The PDK used here is IHP SG13G2 with a modified .lib file: the timing, capacitance and power values were changed, while the .lef, .gds and wire RC files are unchanged. All results below are for the modified .lib, and differ from what the original PDK gives.

**config.mk**
```make
export PLATFORM = ihp-sg13g2
export DESIGN_NAME = ram_arbiter
export DESIGN_NICKNAME = d
export VERILOG_FILES = /design/src/rtl/cpu_pkg.sv /design/src/rtl/ram_arbiter.sv
export SDC_FILE = /design/constraint.sdc
export NUM_CORES = 1
export LEC_CHECK = 0
export BUFFER_PORTS_ARGS = -buffer_cell sg13g2_buf_1
export CAP_MARGIN = 25
export CORE_ASPECT_RATIO = 1.75
export CORE_MARGIN = 24
export CORE_UTILIZATION = 44
export CTS_CLUSTER_SIZE = 6
export DETAILED_ROUTE_END_ITERATION = 10
export HOLD_SLACK_MARGIN = 0.02
export LIB_FILES = /design/modified/sg13g2_stdcell_typ_1p20V_25C.lib
export PLACE_DENSITY_LB_ADDON = 0.25
export REMOVE_ABC_BUFFERS = 1
export SETUP_SLACK_MARGIN = 0.05
export SLEW_MARGIN = 20
export SYNTH_ARGS = -nofsm -noshare
export SYNTH_HDL_FRONTEND = slang
export SYNTH_SLANG_ARGS = --single-unit
```
**constraint.sdc**
```tcl
create_clock -name clk -period 2.7 [get_ports clk]
set_clock_uncertainty 0.2 [all_clocks]
set_input_delay 0.81 -clock clk [delete_from_list [all_inputs] [get_ports clk]]
set_output_delay 0.81 -clock clk [all_outputs]
set_load 0.01 [all_outputs]
```
**src/rtl/cpu_pkg.sv**
```systemverilog
// cpu_pkg: shared types and defaults for the RAM arbiter between cpu, loader and ram
package cpu_pkg;
  typedef enum logic [1:0] {IDLE, OWN0, OWN1} arb_state_t;
  localparam int DEF_ADDR_W = 8;
  localparam int DEF_DATA_W = 32;
  localparam int PORT_CPU = 0;
  localparam int PORT_LDR = 1;
endpackage

```
**src/rtl/ram_arbiter.sv**
```systemverilog
// ram_arbiter: round-robin sharing of the single-port RAM between CPU (port 0) and loader (port 1),
// with per-port lock for bursts bounded by a fairness hold limit.
module ram_arbiter
  import cpu_pkg::*;
#(
  parameter int ADDR_W   = DEF_ADDR_W,
  parameter int DATA_W   = DEF_DATA_W,
  parameter int MAX_HOLD = 4
) (
  input  logic              clk,
  input  logic              reset,
  input  logic [1:0]        req,
  input  logic [1:0]        lock,
  input  logic [1:0]        we,
  input  logic [ADDR_W-1:0] addr0,
  input  logic [ADDR_W-1:0] addr1,
  input  logic [DATA_W-1:0] wdata0,
  input  logic [DATA_W-1:0] wdata1,
  output logic [1:0]        gnt,
  output logic [1:0]        rvalid,
  output logic [DATA_W-1:0] rdata,
  output logic [ADDR_W-1:0] ram_addr,
  output logic [DATA_W-1:0] ram_data,
  output logic              ram_load,
  output logic              ram_save,
  input  logic [DATA_W-1:0] ram_value
);
  localparam int HW = $clog2(MAX_HOLD + 1);
  localparam logic [HW-1:0] HMAX = HW'(MAX_HOLD);
  arb_state_t state_q, state_d;
  logic [HW-1:0] hold_q, hold_d;
  logic last_q;
  logic [1:0] rvalid_q;
  logic [ADDR_W-1:0] addr_q;
  logic [DATA_W-1:0] data_q;
  logic own, g, any;
  always_comb begin
    state_d = state_q;
    hold_d = hold_q;
    own = state_q == OWN1;
    g = 1'b0;
    any = 1'b0;
    if (state_q == IDLE) begin
      any = |req;
      g = &req ? ~last_q : req[PORT_LDR];
      state_d = (any && lock[g]) ? (g ? OWN1 : OWN0) : IDLE;
      hold_d = (any && lock[g]) ? HW'(1) : '0;
    end else if ((req[~own] && hold_q == HMAX) || !req[own]) begin
      // owner gave up or exhausted its hold: the waiting port gets this very cycle
      any = req[~own];
      g = ~own;
      state_d = IDLE;
      hold_d = '0;
    end else begin
      any = 1'b1;
      g = own;
      state_d = lock[own] ? state_q : IDLE;
      hold_d = !lock[own] ? '0 : (req[~own] && hold_q != HMAX) ? hold_q + 1'b1 : hold_q;
    end
    any = any & ~reset;
  end
  assign gnt = {any & g, any & ~g};
  assign ram_load = any & ~we[g];
  assign ram_save = any & we[g];
  assign ram_addr = any ? (g ? addr1 : addr0) : addr_q;
  assign ram_data = any ? (g ? wdata1 : wdata0) : data_q;
  assign rvalid = reset ? 2'b00 : rvalid_q;
  assign rdata = ram_value;
  always_ff @(posedge clk) begin
    if (reset) begin
      state_q <= IDLE;
      hold_q <= '0;
      last_q <= 1'b1;
      rvalid_q <= '0;
      addr_q <= '0;
      data_q <= '0;
    end else begin
      state_q <= state_d;
      hold_q <= hold_d;
      last_q <= any ? g : last_q;
      rvalid_q <= gnt & ~we;
      addr_q <= ram_addr;
      data_q <= ram_data;
    end
  end
endmodule

```
**ihp-sg13g2_excerpts/config.mk**
```make
# Excerpt of ihp-sg13g2/config.mk
# The design's config.mk overrides what is set with ?=.
export DONT_USE_CELLS += \
sg13g2_lgcp_1 \
sg13g2_sighold \
sg13g2_slgcp_1 \
sg13g2_dfrbp_2
export CORE_MARGIN ?= 17.5
export PLACE_DENSITY ?= 0.65
export MIN_ROUTING_LAYER    ?= Metal2
export MAX_ROUTING_LAYER    ?= Metal5
```
**ihp-sg13g2_excerpts/tech.lef**
```lef
# Excerpt of ihp-sg13g2/lef/sg13g2_tech.lef
LAYER Metal2
  TYPE ROUTING ;
  DIRECTION VERTICAL ;
  PITCH 0.48 ;
  WIDTH 0.20 ;
END Metal2
LAYER Metal3
  TYPE ROUTING ;
  DIRECTION HORIZONTAL ;
  PITCH 0.42 ;
  WIDTH 0.20 ;
END Metal3
LAYER Metal4
  TYPE ROUTING ;
  DIRECTION VERTICAL ;
  PITCH 0.48 ;
  WIDTH 0.20 ;
END Metal4
LAYER Metal5
  TYPE ROUTING ;
  DIRECTION HORIZONTAL ;
  PITCH 0.42 ;
  WIDTH 0.20 ;
END Metal5
# Excerpt of ihp-sg13g2/lef/sg13g2_stdcell.lef
SITE CoreSite
  CLASS CORE ;
  SIZE 0.48 BY 3.78 ;
END CoreSite
```
**ihp-sg13g2_excerpts/setRC.tcl**
```tcl
# Excerpt of ihp-sg13g2/setRC.tcl
# Resistance in kohm and capacitance in pF, per um of wire. Final timing uses extracted values instead.
set_layer_rc -layer Metal2 -resistance 2.53519E-03 -capacitance 1.69121E-04
set_layer_rc -layer Metal3 -resistance 1.54329E-03 -capacitance 1.82832E-04
set_layer_rc -layer Metal4 -resistance 6.31424E-04 -capacitance 1.66454E-04
set_layer_rc -layer Metal5 -resistance 6.84051E-04 -capacitance 8.57431E-05
set_wire_rc -signal -resistance 2.07259E-03 -capacitance 1.73072E-04
set_wire_rc -clock -resistance 2.48603E-03 -capacitance 1.44812E-04
```
**ihp-sg13g2_excerpts/modified/cells.lib**
```liberty
/* modified .lib: these are not the original PDK's values */
/* An excerpt, not the whole library; the values are the modified ones that the flow read. Cells:
   for some kinds of gate, the type with the most instances after synthesis (run 1). Some cells of
   the worst setup path after layout (run 1) are included. Some of that path's arcs have their delay
   table, with only the index points near the path's slews and loads. Where several tables fit an
   arc's edges, the slowest sets its delay; tables that set no delay on this path are left out. The
   other tables are samples, cut to their first index points. Everything else is left out. */
/* /design/modified/sg13g2_stdcell_typ_1p20V_25C.lib (modified) */
library (sg13g2_stdcell_typ_1p20V_25C) {
  delay_model : table_lookup;
  capacitive_load_unit (1,pf);
  leakage_power_unit : "1pW";
  time_unit : "1ns";
  voltage_unit : "1V";
  nom_voltage : 1.2;
  power_lut_template (POWER_7x7ds1) {
    variable_1 : input_transition_time;
    variable_2 : total_output_net_capacitance;
  }
  lu_table_template (TIMING_DELAY_7x7ds1) {
    variable_1 : input_net_transition;
    variable_2 : total_output_net_capacitance;
  }
  power_lut_template (passive_POWER_7x1ds1) {
    variable_1 : input_transition_time;
  }
  cell (sg13g2_a21oi_1) {
    area : 9.072;
    cell_leakage_power : 151.11;
    pin (Y) {
      direction : "output";
      function : "!((A1*A2)+B1)";
      max_capacitance : 0.3;
      internal_power () {
        related_pin : "B1";
        rise_power (POWER_7x7ds1) {
          index_1 ("0.0186, 0.0966");
          index_2 ("0.001, 0.0234");
          values ( \
            "0.00335127, 0.00401991", \
            "0.00326244, 0.00364802" \
          );
        }
      }
    }
    pin (A1) {
      direction : "input";
      capacitance : 0.00418935;
    }
    pin (A2) {
      direction : "input";
      capacitance : 0.00423879;
    }
    pin (B1) {
      direction : "input";
      capacitance : 0.00400082;
    }
  }
  cell (sg13g2_a22oi_1) {
    area : 10.8486;
    pin (Y) {
      direction : "output";
      function : "!((A1*A2)+(B1*B2))";
      max_capacitance : 0.3;
      timing () {
        related_pin : "B2";
        timing_sense : negative_unate;
        timing_type : combinational;
        when : "(A1 * !A2)";
        cell_rise (TIMING_DELAY_7x7ds1) {
          index_1 ("0.0186, 0.0966, 0.174");
          index_2 ("0.001, 0.0234, 0.039");
          values ( \
            "0.0263935, 0.0978977, 0.146523", \
            "0.0414279, 0.116993, 0.165806", \
            "0.0509761, 0.135199, 0.184502" \
          );
        }
      }
    }
    pin (A1) {
      direction : "input";
      capacitance : 0.00431402;
    }
    pin (A2) {
      direction : "input";
      capacitance : 0.00430301;
    }
    pin (B1) {
      direction : "input";
      capacitance : 0.00422264;
    }
    pin (B2) {
      direction : "input";
      capacitance : 0.00419139;
    }
  }
  cell (sg13g2_and3_1) {
    area : 12.7008;
    cell_leakage_power : 139.329;
    pin (X) {
      direction : "output";
      function : "(A*B*C)";
      max_capacitance : 0.3;
      timing () {
        related_pin : "A";
        timing_sense : positive_unate;
        timing_type : combinational;
        cell_rise (TIMING_DELAY_7x7ds1) {
          index_1 ("0.0186, 0.0966");
          index_2 ("0.001, 0.0234");
          values ( \
            "0.0809104, 0.148957", \
            "0.10953, 0.178036" \
          );
        }
      }
    }
    pin (A) {
      direction : "input";
      capacitance : 0.00339786;
    }
    pin (B) {
      direction : "input";
      capacitance : 0.00336931;
    }
    pin (C) {
      direction : "input";
      capacitance : 0.00338012;
    }
  }
  cell (sg13g2_buf_1) {
    area : 7.2576;
    cell_leakage_power : 146.722;
    pin (X) {
      direction : "output";
      function : "A";
      max_capacitance : 0.3;
    }
    pin (A) {
      direction : "input";
      capacitance : 0.00219549;
    }
  }
  cell (sg13g2_buf_8) {
    area : 23.5872;
    pin (X) {
      direction : "output";
      function : "A";
      max_capacitance : 2.4;
      timing () {
        related_pin : "A";
        timing_sense : positive_unate;
        timing_type : combinational;
        cell_rise (TIMING_DELAY_7x7ds1) {
          index_1 ("0.0186, 0.0966, 0.174");
          index_2 ("0.001, 0.1872");
          values ( \
            "0.0318461, 0.0733653", \
            "0.0533967, 0.0955861", \
            "0.0674173, 0.110726" \
          );
        }
      }
    }
    pin (A) {
      direction : "input";
      capacitance : 0.00830881;
    }
  }
  cell (sg13g2_dfrbpq_1) {
    area : 48.9888;
    cell_leakage_power : 536.042;
    pin (Q) {
      direction : "output";
      function : "IQ";
      max_capacitance : 0.3;
      timing () {
        related_pin : "CLK";
        timing_sense : non_unate;
        timing_type : rising_edge;
        cell_rise (TIMING_DELAY_7x7ds1) {
          index_1 ("0.0186, 0.0966");
          index_2 ("0.001, 0.0234, 0.039");
          values ( \
            "0.0859716, 0.121856, 0.14568", \
            "0.106636, 0.142836, 0.166724" \
          );
        }
      }
    }
    pin (CLK) {
      direction : "input";
      capacitance : 0.00329592;
      internal_power () {
        rise_power (passive_POWER_7x1ds1) {
          index_1 ("0.0186, 0.0966, 0.174");
          values ( \
            "0.0225355, 0.0217474, 0.0218013" \
          );
        }
      }
    }
    pin (D) {
      direction : "input";
      capacitance : 0.00168935;
    }
    pin (RESET_B) {
      direction : "input";
      capacitance : 0.00605313;
    }
    ff (IQ,IQN) {
      clear : "RESET_B'";
      clocked_on : "CLK";
      next_state : "D";
    }
  }
  cell (sg13g2_inv_1) {
    area : 5.4432;
    cell_leakage_power : 83.7943;
    pin (Y) {
      direction : "output";
      function : "!(A)";
      max_capacitance : 0.3;
      timing () {
        related_pin : "A";
        timing_sense : negative_unate;
        timing_type : combinational;
        cell_fall (TIMING_DELAY_7x7ds1) {
          index_1 ("0.0186, 0.0966, 0.174");
          index_2 ("0.001, 0.0234");
          values ( \
            "0.0141175, 0.0512252", \
            "0.0281758, 0.0836735", \
            "0.0357888, 0.107845" \
          );
        }
      }
    }
    pin (A) {
      direction : "input";
      capacitance : 0.00260938;
    }
  }
  cell (sg13g2_mux2_1) {
    area : 18.144;
    cell_leakage_power : 315.314;
    pin (X) {
      direction : "output";
      function : "(!S*A0)+(S*A1)";
      max_capacitance : 0.3;
      timing () {
        related_pin : "A0";
        timing_sense : positive_unate;
        timing_type : combinational;
        cell_rise (TIMING_DELAY_7x7ds1) {
          index_1 ("0.0186, 0.0966");
          index_2 ("0.001, 0.0234");
          values ( \
            "0.0458799, 0.0868911", \
            "0.0665036, 0.107708" \
          );
        }
      }
    }
    pin (A0) {
      direction : "input";
      capacitance : 0.00378155;
    }
    pin (A1) {
      direction : "input";
      capacitance : 0.00392307;
    }
    pin (S) {
      direction : "input";
      capacitance : 0.00686842;
    }
  }
  cell (sg13g2_nand2_2) {
    area : 10.8864;
    cell_leakage_power : 216.803;
    pin (Y) {
      direction : "output";
      function : "!(A*B)";
      max_capacitance : 0.6;
      timing () {
        related_pin : "A";
        timing_sense : negative_unate;
        timing_type : combinational;
        cell_rise (TIMING_DELAY_7x7ds1) {
          index_1 ("0.0186, 0.0966, 0.174");
          index_2 ("0.001, 0.0468, 0.078");
          values ( \
            "0.0149247, 0.063286, 0.0949482", \
            "0.0284495, 0.094427, 0.127188", \
            "0.0349844, 0.118963, 0.155602" \
          );
        }
      }
      internal_power () {
        related_pin : "B";
        rise_power (POWER_7x7ds1) {
          index_1 ("0.0186, 0.0966");
          index_2 ("0.001, 0.0468, 0.078");
          values ( \
            "0.0057564, 0.00625398, 0.00616863", \
            "0.00533634, 0.00584427, 0.0059067" \
          );
        }
      }
    }
    pin (A) {
      direction : "input";
      capacitance : 0.00698952;
    }
    pin (B) {
      direction : "input";
      capacitance : 0.00714141;
    }
  }
  cell (sg13g2_nor2_1) {
    area : 7.2576;
    cell_leakage_power : 66.3388;
    pin (Y) {
      direction : "output";
      function : "!(A+B)";
      max_capacitance : 0.3;
    }
    pin (A) {
      direction : "input";
      capacitance : 0.00380085;
    }
    pin (B) {
      direction : "input";
      capacitance : 0.00364882;
    }
  }
  cell (sg13g2_nor4_2) {
    area : 21.7728;
    pin (Y) {
      direction : "output";
      function : "!(A+B+C+D)";
      max_capacitance : 0.6;
      timing () {
        related_pin : "C";
        timing_sense : negative_unate;
        timing_type : combinational;
        cell_rise (TIMING_DELAY_7x7ds1) {
          index_1 ("0.0186, 0.0966");
          index_2 ("0.001, 0.0468, 0.078");
          values ( \
            "0.0521491, 0.208908, 0.31404", \
            "0.065644, 0.223799, 0.329249" \
          );
        }
      }
    }
    pin (A) {
      direction : "input";
      capacitance : 0.0071986;
    }
    pin (B) {
      direction : "input";
      capacitance : 0.00714645;
    }
    pin (C) {
      direction : "input";
      capacitance : 0.00709007;
    }
    pin (D) {
      direction : "input";
      capacitance : 0.00691746;
    }
  }
  cell (sg13g2_o21ai_1) {
    area : 9.072;
    cell_leakage_power : 140.57;
    pin (Y) {
      direction : "output";
      function : "!((A1+A2)*B1)";
      max_capacitance : 0.3;
      timing () {
        related_pin : "A1";
        timing_sense : negative_unate;
        timing_type : combinational;
        cell_rise (TIMING_DELAY_7x7ds1) {
          index_1 ("0.0186, 0.0966");
          index_2 ("0.001, 0.0234, 0.039");
          values ( \
            "0.0487943, 0.163248, 0.241618", \
            "0.0696043, 0.186903, 0.265481" \
          );
        }
      }
    }
    pin (A1) {
      direction : "input";
      capacitance : 0.00340527;
    }
    pin (A2) {
      direction : "input";
      capacitance : 0.00337401;
    }
    pin (B1) {
      direction : "input";
      capacitance : 0.00324173;
    }
  }
  cell (sg13g2_or2_1) {
    area : 9.072;
    cell_leakage_power : 97.6607;
    pin (X) {
      direction : "output";
      function : "(A+B)";
      max_capacitance : 0.3;
    }
    pin (A) {
      direction : "input";
      capacitance : 0.00343156;
    }
    pin (B) {
      direction : "input";
      capacitance : 0.003193;
    }
  }
  cell (sg13g2_or3_2) {
    area : 14.5152;
    pin (X) {
      direction : "output";
      function : "(A+B+C)";
      max_capacitance : 0.6;
      timing () {
        related_pin : "B";
        timing_sense : positive_unate;
        timing_type : combinational;
        cell_rise (TIMING_DELAY_7x7ds1) {
          index_1 ("0.0186, 0.0966, 0.174");
          index_2 ("0.001, 0.0468");
          values ( \
            "0.0472767, 0.0951977", \
            "0.0753205, 0.123829", \
            "0.0948664, 0.144894" \
          );
        }
      }
    }
    pin (A) {
      direction : "input";
      capacitance : 0.00359411;
    }
    pin (B) {
      direction : "input";
      capacitance : 0.00350494;
    }
    pin (C) {
      direction : "input";
      capacitance : 0.00333143;
    }
  }
  cell (sg13g2_tiehi) {
    area : 7.2576;
    cell_leakage_power : 63.292;
    pin (L_HI) {
      direction : "output";
      function : "1";
    }
  }
  cell (sg13g2_xnor2_1) {
    area : 14.5152;
    cell_leakage_power : 188.924;
    pin (Y) {
      direction : "output";
      function : "!(A^B)";
      max_capacitance : 0.3;
      timing () {
        related_pin : "A";
        timing_sense : non_unate;
        timing_type : combinational;
        cell_rise (TIMING_DELAY_7x7ds1) {
          index_1 ("0.0186, 0.0966");
          index_2 ("0.001, 0.0234, 0.039");
          values ( \
            "0.0402531, 0.137947, 0.204497", \
            "0.060634, 0.161751, 0.22857" \
          );
        }
      }
    }
    pin (A) {
      direction : "input";
      capacitance : 0.00680237;
    }
    pin (B) {
      direction : "input";
      capacitance : 0.00615686;
    }
  }
}
```
Results with the modified .lib:
; The excerpt's cells in the synthesized netlist (run 1)
[synth_cell_usage]
columns = lib_cell, count, total_area_um2
row1 = a21oi_1, 84, 762.0
row2 = buf_1, 56, 406.4
row3 = dfrbpq_1, 48, 2351.5
row4 = inv_1, 45, 244.9
row5 = a22oi_1, 43, 466.5
row6 = nand2_2, 38, 413.7
row7 = nor2_1, 9, 65.3
row8 = buf_8, 5, 117.9
row9 = mux2_1, 4, 72.6
row10 = o21ai_1, 2, 18.1
row11 = or2_1, 2, 18.1
row12 = nor4_2, 1, 21.8
row13 = or3_2, 1, 14.5
row14 = xnor2_1, 1, 14.5
row15 = and3_1, 1, 12.7
row16 = tiehi, 1, 7.3
row17 = other types (13), 76, 939.9
row18 = all cells, 417, 5947.8

; Slew, load and delay along the final worst setup path (run 1)
; Loads are pin plus wire capacitance. Wire resistance can move a delay away from a plain table lookup.
[layout_launch]
path_type = in2out
input_arrival_ns = 0.8100
[layout_path_arcs]
columns = lib_cell, arc, edges, input_wire_delay_ns, input_slew_ns, fanout, output_load_pF, cell_delay_ns
row1 = buf_1, A to X, rise to rise, 0.0001, 0.0002, 7, 0.0338, 0.0776
row2 = inv_1, A to Y, rise to fall, 0.0004, 0.0817, 2, 0.0124, 0.0519
row3 = nor4_2, C to Y, fall to rise, 0.0001, 0.0394, 2, 0.0133, 0.0979
row4 = or3_2, B to X, rise to rise, 0.0001, 0.0965, 6, 0.0397, 0.1159
row5 = buf_8, A to X, rise to rise, 0.0002, 0.0615, 8, 0.0490, 0.0540
row6 = buf_1, A to X, rise to rise, 0.0005, 0.0216, 8, 0.0417, 0.0952
row7 = a21oi_1, A2 to Y, rise to fall, 0.0008, 0.0998, 1, 0.0047, 0.0489
row8 = a22oi_1, B2 to Y, fall to rise, 0.0000, 0.0295, 1, 0.0036, 0.0368
row9 = buf_1, A to X, rise to rise, 0.0000, 0.0384, 1, 0.0180, 0.0614
[layout_capture]
t_arrival_ns = 1.4520
t_required_ns = 1.6900
path_slack_ns = 0.2380

Results with the modified .lib:
==> reports/summary.md, run 1 <==
Number of distinct library cells after synthesis: 29. For the final number of max-transition violations, the log shows 0. The detail route stage leaves a number of antenna-violating nets equal to 0. After synthesis the cells add up to 5950 um^2. The power density over the cells is 384 nW/um^2. Clock tree synthesis selected as its root buffer the cell sg13g2_buf_8. TritonCTS created 9 clock buffers. The later-pin clock latency in the skew report was 0.09 ns.

Of all nets on the critical path, the largest fanout is 8. After synthesis, the largest family of logic cells by area is compound AO/OA/AOI/OAI gates. The share of cell area taken by muxes after synthesis was 1.22%; the number of gates on the worst path with buffers counted was 9.

The worst hold path passes through 2 cells. The Metal3 routed wirelength is 6330 um, and the first-pass GRT wire length is 24,700 um. The total detailed-routing wirelength was 16,300 um; the depth of the worst register-to-register path was 8.

The number of max-fanout violations in the final report came out at 0. In the final design database the tool counted 760 nets. The number of max-capacitance violations reported is 0, and the boundary pin count is 198. The routed length on Metal4 was 421 um; the synthesis-to-finish area growth was 34.4%. The flip-flop and latch count after synthesis was 48; the count of TritonRoute iterations in the first routing pass was 5. CTS built an H-tree with a depth of 3.

Static timing analysis puts the maximum clock frequency at 0.406 GHz. Detailed routing inserted a total of 3,544 vias. The worst setup path is of the primary input to output pin kind. The run gives 1.69 ns as the required time reported for the critical path endpoint. Once the floorplan was initialized, standard cells occupied 44.8% of the core. The repair_antennas step left the layout with diodes totalling 0. The Metal2 usage in global routing is 21.8%, and the placed cell area is 7080 um^2. Data on the critical path arrives at its endpoint at 1.45 ns. After global routing the overflow that remains totals 0. Across every metal layer, demand over resource in global routing totals 8.09%.

The global routing stage identified its most utilized layer as Metal2. The run gives 0 as the number of hold-slack violations in the final timing report. The simple-gate share of the synthesized area works out to 13.0%. The total buffers and inverters traversed by the critical path came out at 5.

The Metal3 usage came out at 11.2%. Setup repair after global routing left no endpoint under its margin. In this run the worst setup path begins at req[1]. The run gives 48 as the clock net sink count. The min-delay analysis places its worst path in the category register to register. At the end of routability-driven placement, the weighted congestion stood at 0.538. The floorplan step set the die width to 136 um. For the final design area excluding fillers, the log shows 8000 um^2.

The number of antenna violations at the first check in global routing is 0. The tools report the initial DRC count as 277. The cell with the most instances on the worst path was sg13g2_buf_1.

On the critical path the largest part of the delay comes from buffers and inverters. Summed over its instances, the top area cell type makes up 39.5% of the synthesized netlist area. The post-CTS clock slew at the launch and capture registers of the worst setup and hold paths was 0.02 ns; the worst-case headroom to the max-slew limit was 93.0%. Each instance of the synthesized netlist takes up on average 14.3 um^2. The maximum number of pins on one net before global-route repair came out at 9. Ranked by total cell area, the synthesized netlist is headed by sg13g2_dfrbpq_1 40%, sg13g2_a21oi_1 13%, sg13g2_a221oi_1 10%. The run finished with clean final reports.

Worst min-delay path startpoint: hold_q[0]. For the Metal4 demand-to-capacity share in global routing, the log shows 0.163%. Start of the worst register-to-register path: hold_q[0].

Traced cell by cell, the critical path runs through buf_1 > inv_1 > nor4_2 > or3_2 > buf_8 > buf_1 > a21oi_1 > a22oi_1 > buf_1. The fraction of synthesized cell area in xor and xnor cells was 0.244%. For this run, the register share of the synthesized area comes to 39.5%. On the worst path, the slowest cell contributes a delay of 0.12 ns.

In this run the vertical extent of the chip is 202 um. For the overall power consumption, the log shows 0.00307 W. During placement, the flow inserted port buffers numbering 133.

The well tap count came out at 0. Placed wire-length estimate after detailed placement: 13,500 um. STA classifies the critical path endpoint as an output pin. For the via count of the first global-routing pass, the log shows 3,564.

The biggest area consumer among synthesized cells is sg13g2_dfrbpq_1. The clock passes through at most 2 buffers. Summing the areas of all compound-gate instances in the mapped netlist gives 31.2% of the synthesized area. The run gives 27,400 um^2 as the area of the die. In the finished design, the share of the clock period the worst path needs comes to 91.2%. The transition time at the pin with the least slew margin was 0.176 ns; the site row count was 40. Final setup violation count: 0. The element type at the critical path start was a primary input.

After technology mapping, the gate count stands at 417. The routed design could run at a clock period as short as 2.46 ns. The run gives 0 as the post-CTS setup repair buffer count. Leakage power figure: 415 nW. Using the TritonRoute via totals, the vias-per-cell ratio works out to 5.55.

Mean routed wirelength per cell: 25.5 um. TritonCTS built the clock tree. The layout cell share with drive strength beyond 1 was 9.25%; the warning count from the yosys run was 1.

The tools report the total core area as 13,300 um^2. The detailed router put a total of 9460 um of wire on Metal2. The count of unresolved DRC violations after routing was 0; the worst IR drop on VDD was 4.43 mV. The largest individual stage delay along the critical path comes from the cell sg13g2_or3_2. The utilization after layout came out at 60.2%.
## what timing repair did
item / in CTS / in global routing
endpoints found under the setup margin: 0 / 0
resized for setup: 0 / 0
hold buffers: 43 / 0
hold endpoints to repair: 43 / 0
## synth_stat cells
library cell / n
sg13g2_tiehi: 1
sg13g2_a221oi_1: 41
sg13g2_or2_1: 2
sg13g2_nor4_2: 1
sg13g2_mux2_1: 4
sg13g2_nor2b_1: 4
sg13g2_inv_1: 45
sg13g2_nor2b_2: 2
sg13g2_and2_1: 1
sg13g2_nor2_1: 9
sg13g2_buf_1: 56
sg13g2_nand2_2: 38
sg13g2_a21o_1: 1
sg13g2_buf_4: 4
sg13g2_nor3_1: 4
sg13g2_o21ai_1: 2
sg13g2_a21oi_1: 84
sg13g2_dfrbpq_1: 48
sg13g2_nand2b_1: 3
sg13g2_nor3_2: 1
sg13g2_buf_2: 5
sg13g2_and3_1: 1
sg13g2_xnor2_1: 1
sg13g2_or3_2: 1
sg13g2_nand3_1: 1
sg13g2_a22oi_1: 43
sg13g2_buf_8: 5
sg13g2_nand4_1: 1
sg13g2_nand2_1: 8
## final timing paths
check	endpoint	slack [ns]
worst max-delay path	ram_data[20]	0.24
worst min register to register	hold_q[2]	0.03
worst min-delay path	hold_q[2]	0.03
worst max register to register	data_q[27]	1.66
## state kept, by name, indices dropped and copies added, names as in the netlist
| name | count |
|---|---|
| data_q | 32 |
| addr_q | 8 |
| hold_q | 3 |
| rvalid_q | 2 |
| state_q | 2 |
| last_q | 1 |
## logic make-up after synthesis
logic type                Yosys count
and+or+nand+nor                    77
muxes                               4
buffers and inverters             115
other                               1
AOI/OAI and AO/OA                 171
DFF                                48
xor gates and xnor gates            1
## placed cells by master (no fill, tap or decap), drive strengths merged, types with 2 or more instances in the layout
cell	count
nand2	46
nor2	9
nor2b	6
a221oi	41
dfrbpq	48
mux2	4
tiehi	48
a21oi	84
nand2b	3
buf	201
a22oi	43
or2	2
inv	45
nor3	5
o21ai	2
dlygate4sd3	43
## layout make-up
cell class                      instances  area [um^2]
Clock buffer                            9          212
Multi-Input combinational cell        253         2720
Tie cell                               48          348
Timing Repair Buffer                  235         2120
Inverter                               45          245
Sequential cell                        48         2350
Fill cell                             783         5280
## stage by stage
step | setup TNS, ns | hold WS, ns | std cells | setup WS (ns)
after floorplan | -56.90 | -0.0407 | 394 | -1.27
final | 0 | 0.0292 | 638 | 0.238
after global routing | 0 | 0.0397 | 638 | 0.164
after CTS | 0 | 0.0265 | 638 | 0.241
after detailed placement | 0 | -0.0285 | 586 | 0.241
after global placement | 0 | -0.0323 | 586 | 0.255
## where the power goes
group	internal, W	switching, W
Clock	0.000271	0.000179
Sequential	0.00211	0.00000956
Combinational	0.000242	0.000264
Total	0.00262	0.000452
## metal layers
layer	up-vias	part of all wire, %
Metal1	1906	-
Metal2	1556	58
Metal3	80	39
Metal4	2	2.6
Metal5	-	0.51
## worst register-to-register path, stage delays in order (launching register included)
cell and delay [ns]:
sg13g2_dfrbpq_1 0.16, sg13g2_nor2b_2 0.03, sg13g2_a221oi_1 0.12, sg13g2_or3_2 0.13
sg13g2_buf_8 0.05, sg13g2_buf_1 0.10, sg13g2_buf_1 0.08, sg13g2_a21oi_1 0.04
sg13g2_a221oi_1 0.07
No activity file was read; power rests on OpenSTA's default activity.
==> inputs of run 2 (changes only) <==
==> constraint.sdc (replaced) <==
create_clock -name clk -period 2.7 [get_ports clk]
set_clock_uncertainty 0.2 [all_clocks]
set_input_delay 0.405 -clock clk [delete_from_list [all_inputs] [get_ports clk]]
set_output_delay 0.405 -clock clk [all_outputs]
set_load 0.01 [all_outputs]
Results with the modified .lib:
==> run 2 against run 1 <==
  * Largest cell class unchanged
  * First-iteration DRC count decreased by 31%
  * Fmax grew 30%
  * Worst setup slack better by 0.57 ns
  * Non-clock buffer count fell by 4
  * Global-route usage shrank 0.19 points
  * Sequential share of layout area rose by 0.21 points
  * Via count increased by 0.17%
==> reports/summary.md, run 2 (synthesis gave the netlist of run 1 again) <==
IR analysis of the VDD net gives a maximum drop of 6.41 mV. The via count of the first global-routing pass came out at 3,585. The worst setup path is launched from a primary input.

The well tap count is 0, and the via total after detailed routing is 3,550. Along the worst hold path, the cell count comes to 2. The register with the most flip-flops in the final layout is data_q. The worst path meets setup with 0.804 ns of slack. The run finished with clean final reports. Of the available clock period, the critical path in the final layout requires 70.2%. Cells with a size suffix above 1 make up 8.20% of the layout. OpenSTA, run right after detailed placement, puts the worst setup slack at 0.817 ns. Count of instances resized after the clock tree is built: 0. STA classifies the critical path endpoint as an output pin. Post-CTS clock slew at the launch and capture registers of the worst setup and hold paths: 0.02 ns. The logs give 9 for the maximum number of pins on one net before global-route repair and 0 for the number of max-capacitance violations reported.

Once layout is done, the placed cells without fillers occupy 7940 um^2. Counting cells, the worst reg-to-reg path comes to 9. In the global route stage, overall resource usage came out at 7.91%. For this run, the post-layout net count is 756. Detailed placement ended at an HPWL of 13,300 um.

The H-tree was split into 3 levels. Summed over all layers, the global routing overflow is 0. The library cell used most frequently in the layout, excluding fill and tap cells, is sg13g2_buf_1.

The number of antenna diodes is 0. The category of the critical setup timing path is primary input to output pin. The logs give 2.10 ns for the required time reported for the critical path endpoint and 40 for the site row count.

The largest registers in the layout are data_q: 32 flops, addr_q: 8 flops, hold_q: 3 flops. For this run, design rule violations remaining after detail routing come to 0. The floorplan step defined a core boundary enclosing 13,300 um^2. The run gives 0 as the number of antenna violations at the first check in global routing. For the worst-skew pair, the clock arrives at the later sink with an insertion delay of 0.09 ns.

Before antenna repair, the detailed router went through 4 iterations. TritonCTS built the clock tree. The floorplan step defined a die boundary enclosing 27,400 um^2.

Clock tree synthesis found a total of 48 sinks. The arrival time at the worst endpoint is 1.29 ns. The logs give 90.4% for the worst-case headroom to the max-slew limit and 0.527 GHz for the maximum clock frequency. The detail route stage leaves a number of antenna-violating nets equal to 0. The first global-routing pass estimated 24,100 um of wire.

The register with the most flip-flops in the layout has 32 of them. The final number of max-transition violations was 0. The die span in y works out to 202 um. The tools report the leakage power figure as 419 nW.

The number of clock buffers added by TritonCTS is 9. After detailed routing, the number of vias per cell comes to 5.60. The path type of the worst min-delay path was register to register. For the pin with the worst max-slew slack, the measured transition is 0.241 ns. The worst-path maximum fanout came out at 8.

The worst hold slack after final layout is 0.0274 ns, and the count of port buffers added during placement is 133. The total detailed-routing wirelength was 16,000 um; the worst reg-to-reg setup slack was 1.47 ns. Initial DRC count: 192. Pin placement for this block handled 198 I/O pins.

The clock passes through at most 2 buffers. In this run the power density over the cells is 386 nW/um^2. The library cells used most frequently in the layout, excluding fill and tap cells, are 188 x sg13g2_buf_1, 84 x sg13g2_a21oi_1, 48 x sg13g2_dfrbpq_1, 48 x sg13g2_tiehi, 45 x sg13g2_inv_1.

Summing all placed instances gives a cell area of 7030 um^2. Setup violations remaining at the end of the flow were counted as 0. For this configuration, the core starts out at a cell density of 44.8%. Setup repair after global routing left no endpoint under its margin. The number of hold-slack violations in the final timing report came out at 0.

The cell sitting at the root of the clock tree is a sg13g2_buf_8. The final period demand of the worst path was 1.90 ns. The floorplan step set the die width to 136 um. The number of max-fanout violations in the final report came out at 0. Compared with the post-synthesis result, the final layout area differs by 33.5%. The mean routed wirelength per cell was 25.2 um.

Routability-driven placement finished with a final weighted congestion of 0.554.
-- run 2: cell count changes in the layout (fill, tap and decap cells not counted), sizes merged --
| cell | before | now |
|---|---|---|
| buf | 201 | 197 |
-- run 2: per-layer routing --
layer | part of all wire, % | routed length (um) | vias up | global-route usage, %
Metal1 | - | - | 1897 | -
Metal2 | 58 | 9270 | 1567 | 21.3
Metal3 | 39 | 6270 | 84 | 11.1
Metal4 | 2.2 | 344 | 2 | 0
Metal5 | 0.52 | 83 | - | 0.161
-- run 2: stage by stage --
step	util [%]	power (W)	std cells	setup TNS [ns]
2_1_floorplan	-	0.00240	394	-20.45
3_3_place_gp	52.9	0.00255	582	0
3_5_place_dp	52.9	0.00256	582	0
4_1_cts	59.8	0.00308	634	0
5_1_grt	59.8	0.00315	634	0
6_report	59.8	0.00306	634	0
-- run 2: worst paths after layout --
path / start / to
min reg2reg: hold_q[0] / hold_q[2]
max reg2reg: hold_q[0] / data_q[27]
min: hold_q[0] / hold_q[2]
max: req[1] / ram_addr[3]
-- run 2: area by class of cell --
type / instances / area (um^2)
fillers: 771 / 5340
repair buffers: 231 / 2070
tie cells: 48 / 348
clock buffers: 9 / 212
flip-flops and latches: 48 / 2350
inverters: 45 / 245
multi-input cells: 253 / 2720
-- run 2: where the power goes --
part	switching [W]	total (W)	internal, W
sequential	0.00000896	0.00212	0.00211
combinational	0.000262	0.000497	0.000235
clock	0.000179	0.000450	0.000271
-- run 2: worst max-delay path, cell delays in order --
cell,delay (ns)
sg13g2_buf_1,0.08
sg13g2_inv_1,0.05
sg13g2_nor4_2,0.10
sg13g2_or3_2,0.10
sg13g2_buf_1,0.11
sg13g2_buf_1,0.11
sg13g2_buf_1,0.09
sg13g2_buf_1,0.10
sg13g2_a21oi_1,0.05
sg13g2_a22oi_1,0.04
sg13g2_buf_1,0.06
-- run 2: what timing repair did --
| item | in CTS | in global routing |
|---|---|---|
| hold buffers | 43 | 0 |
| hold endpoints to repair | 43 | 0 |
| setup buffers | 0 | 0 |
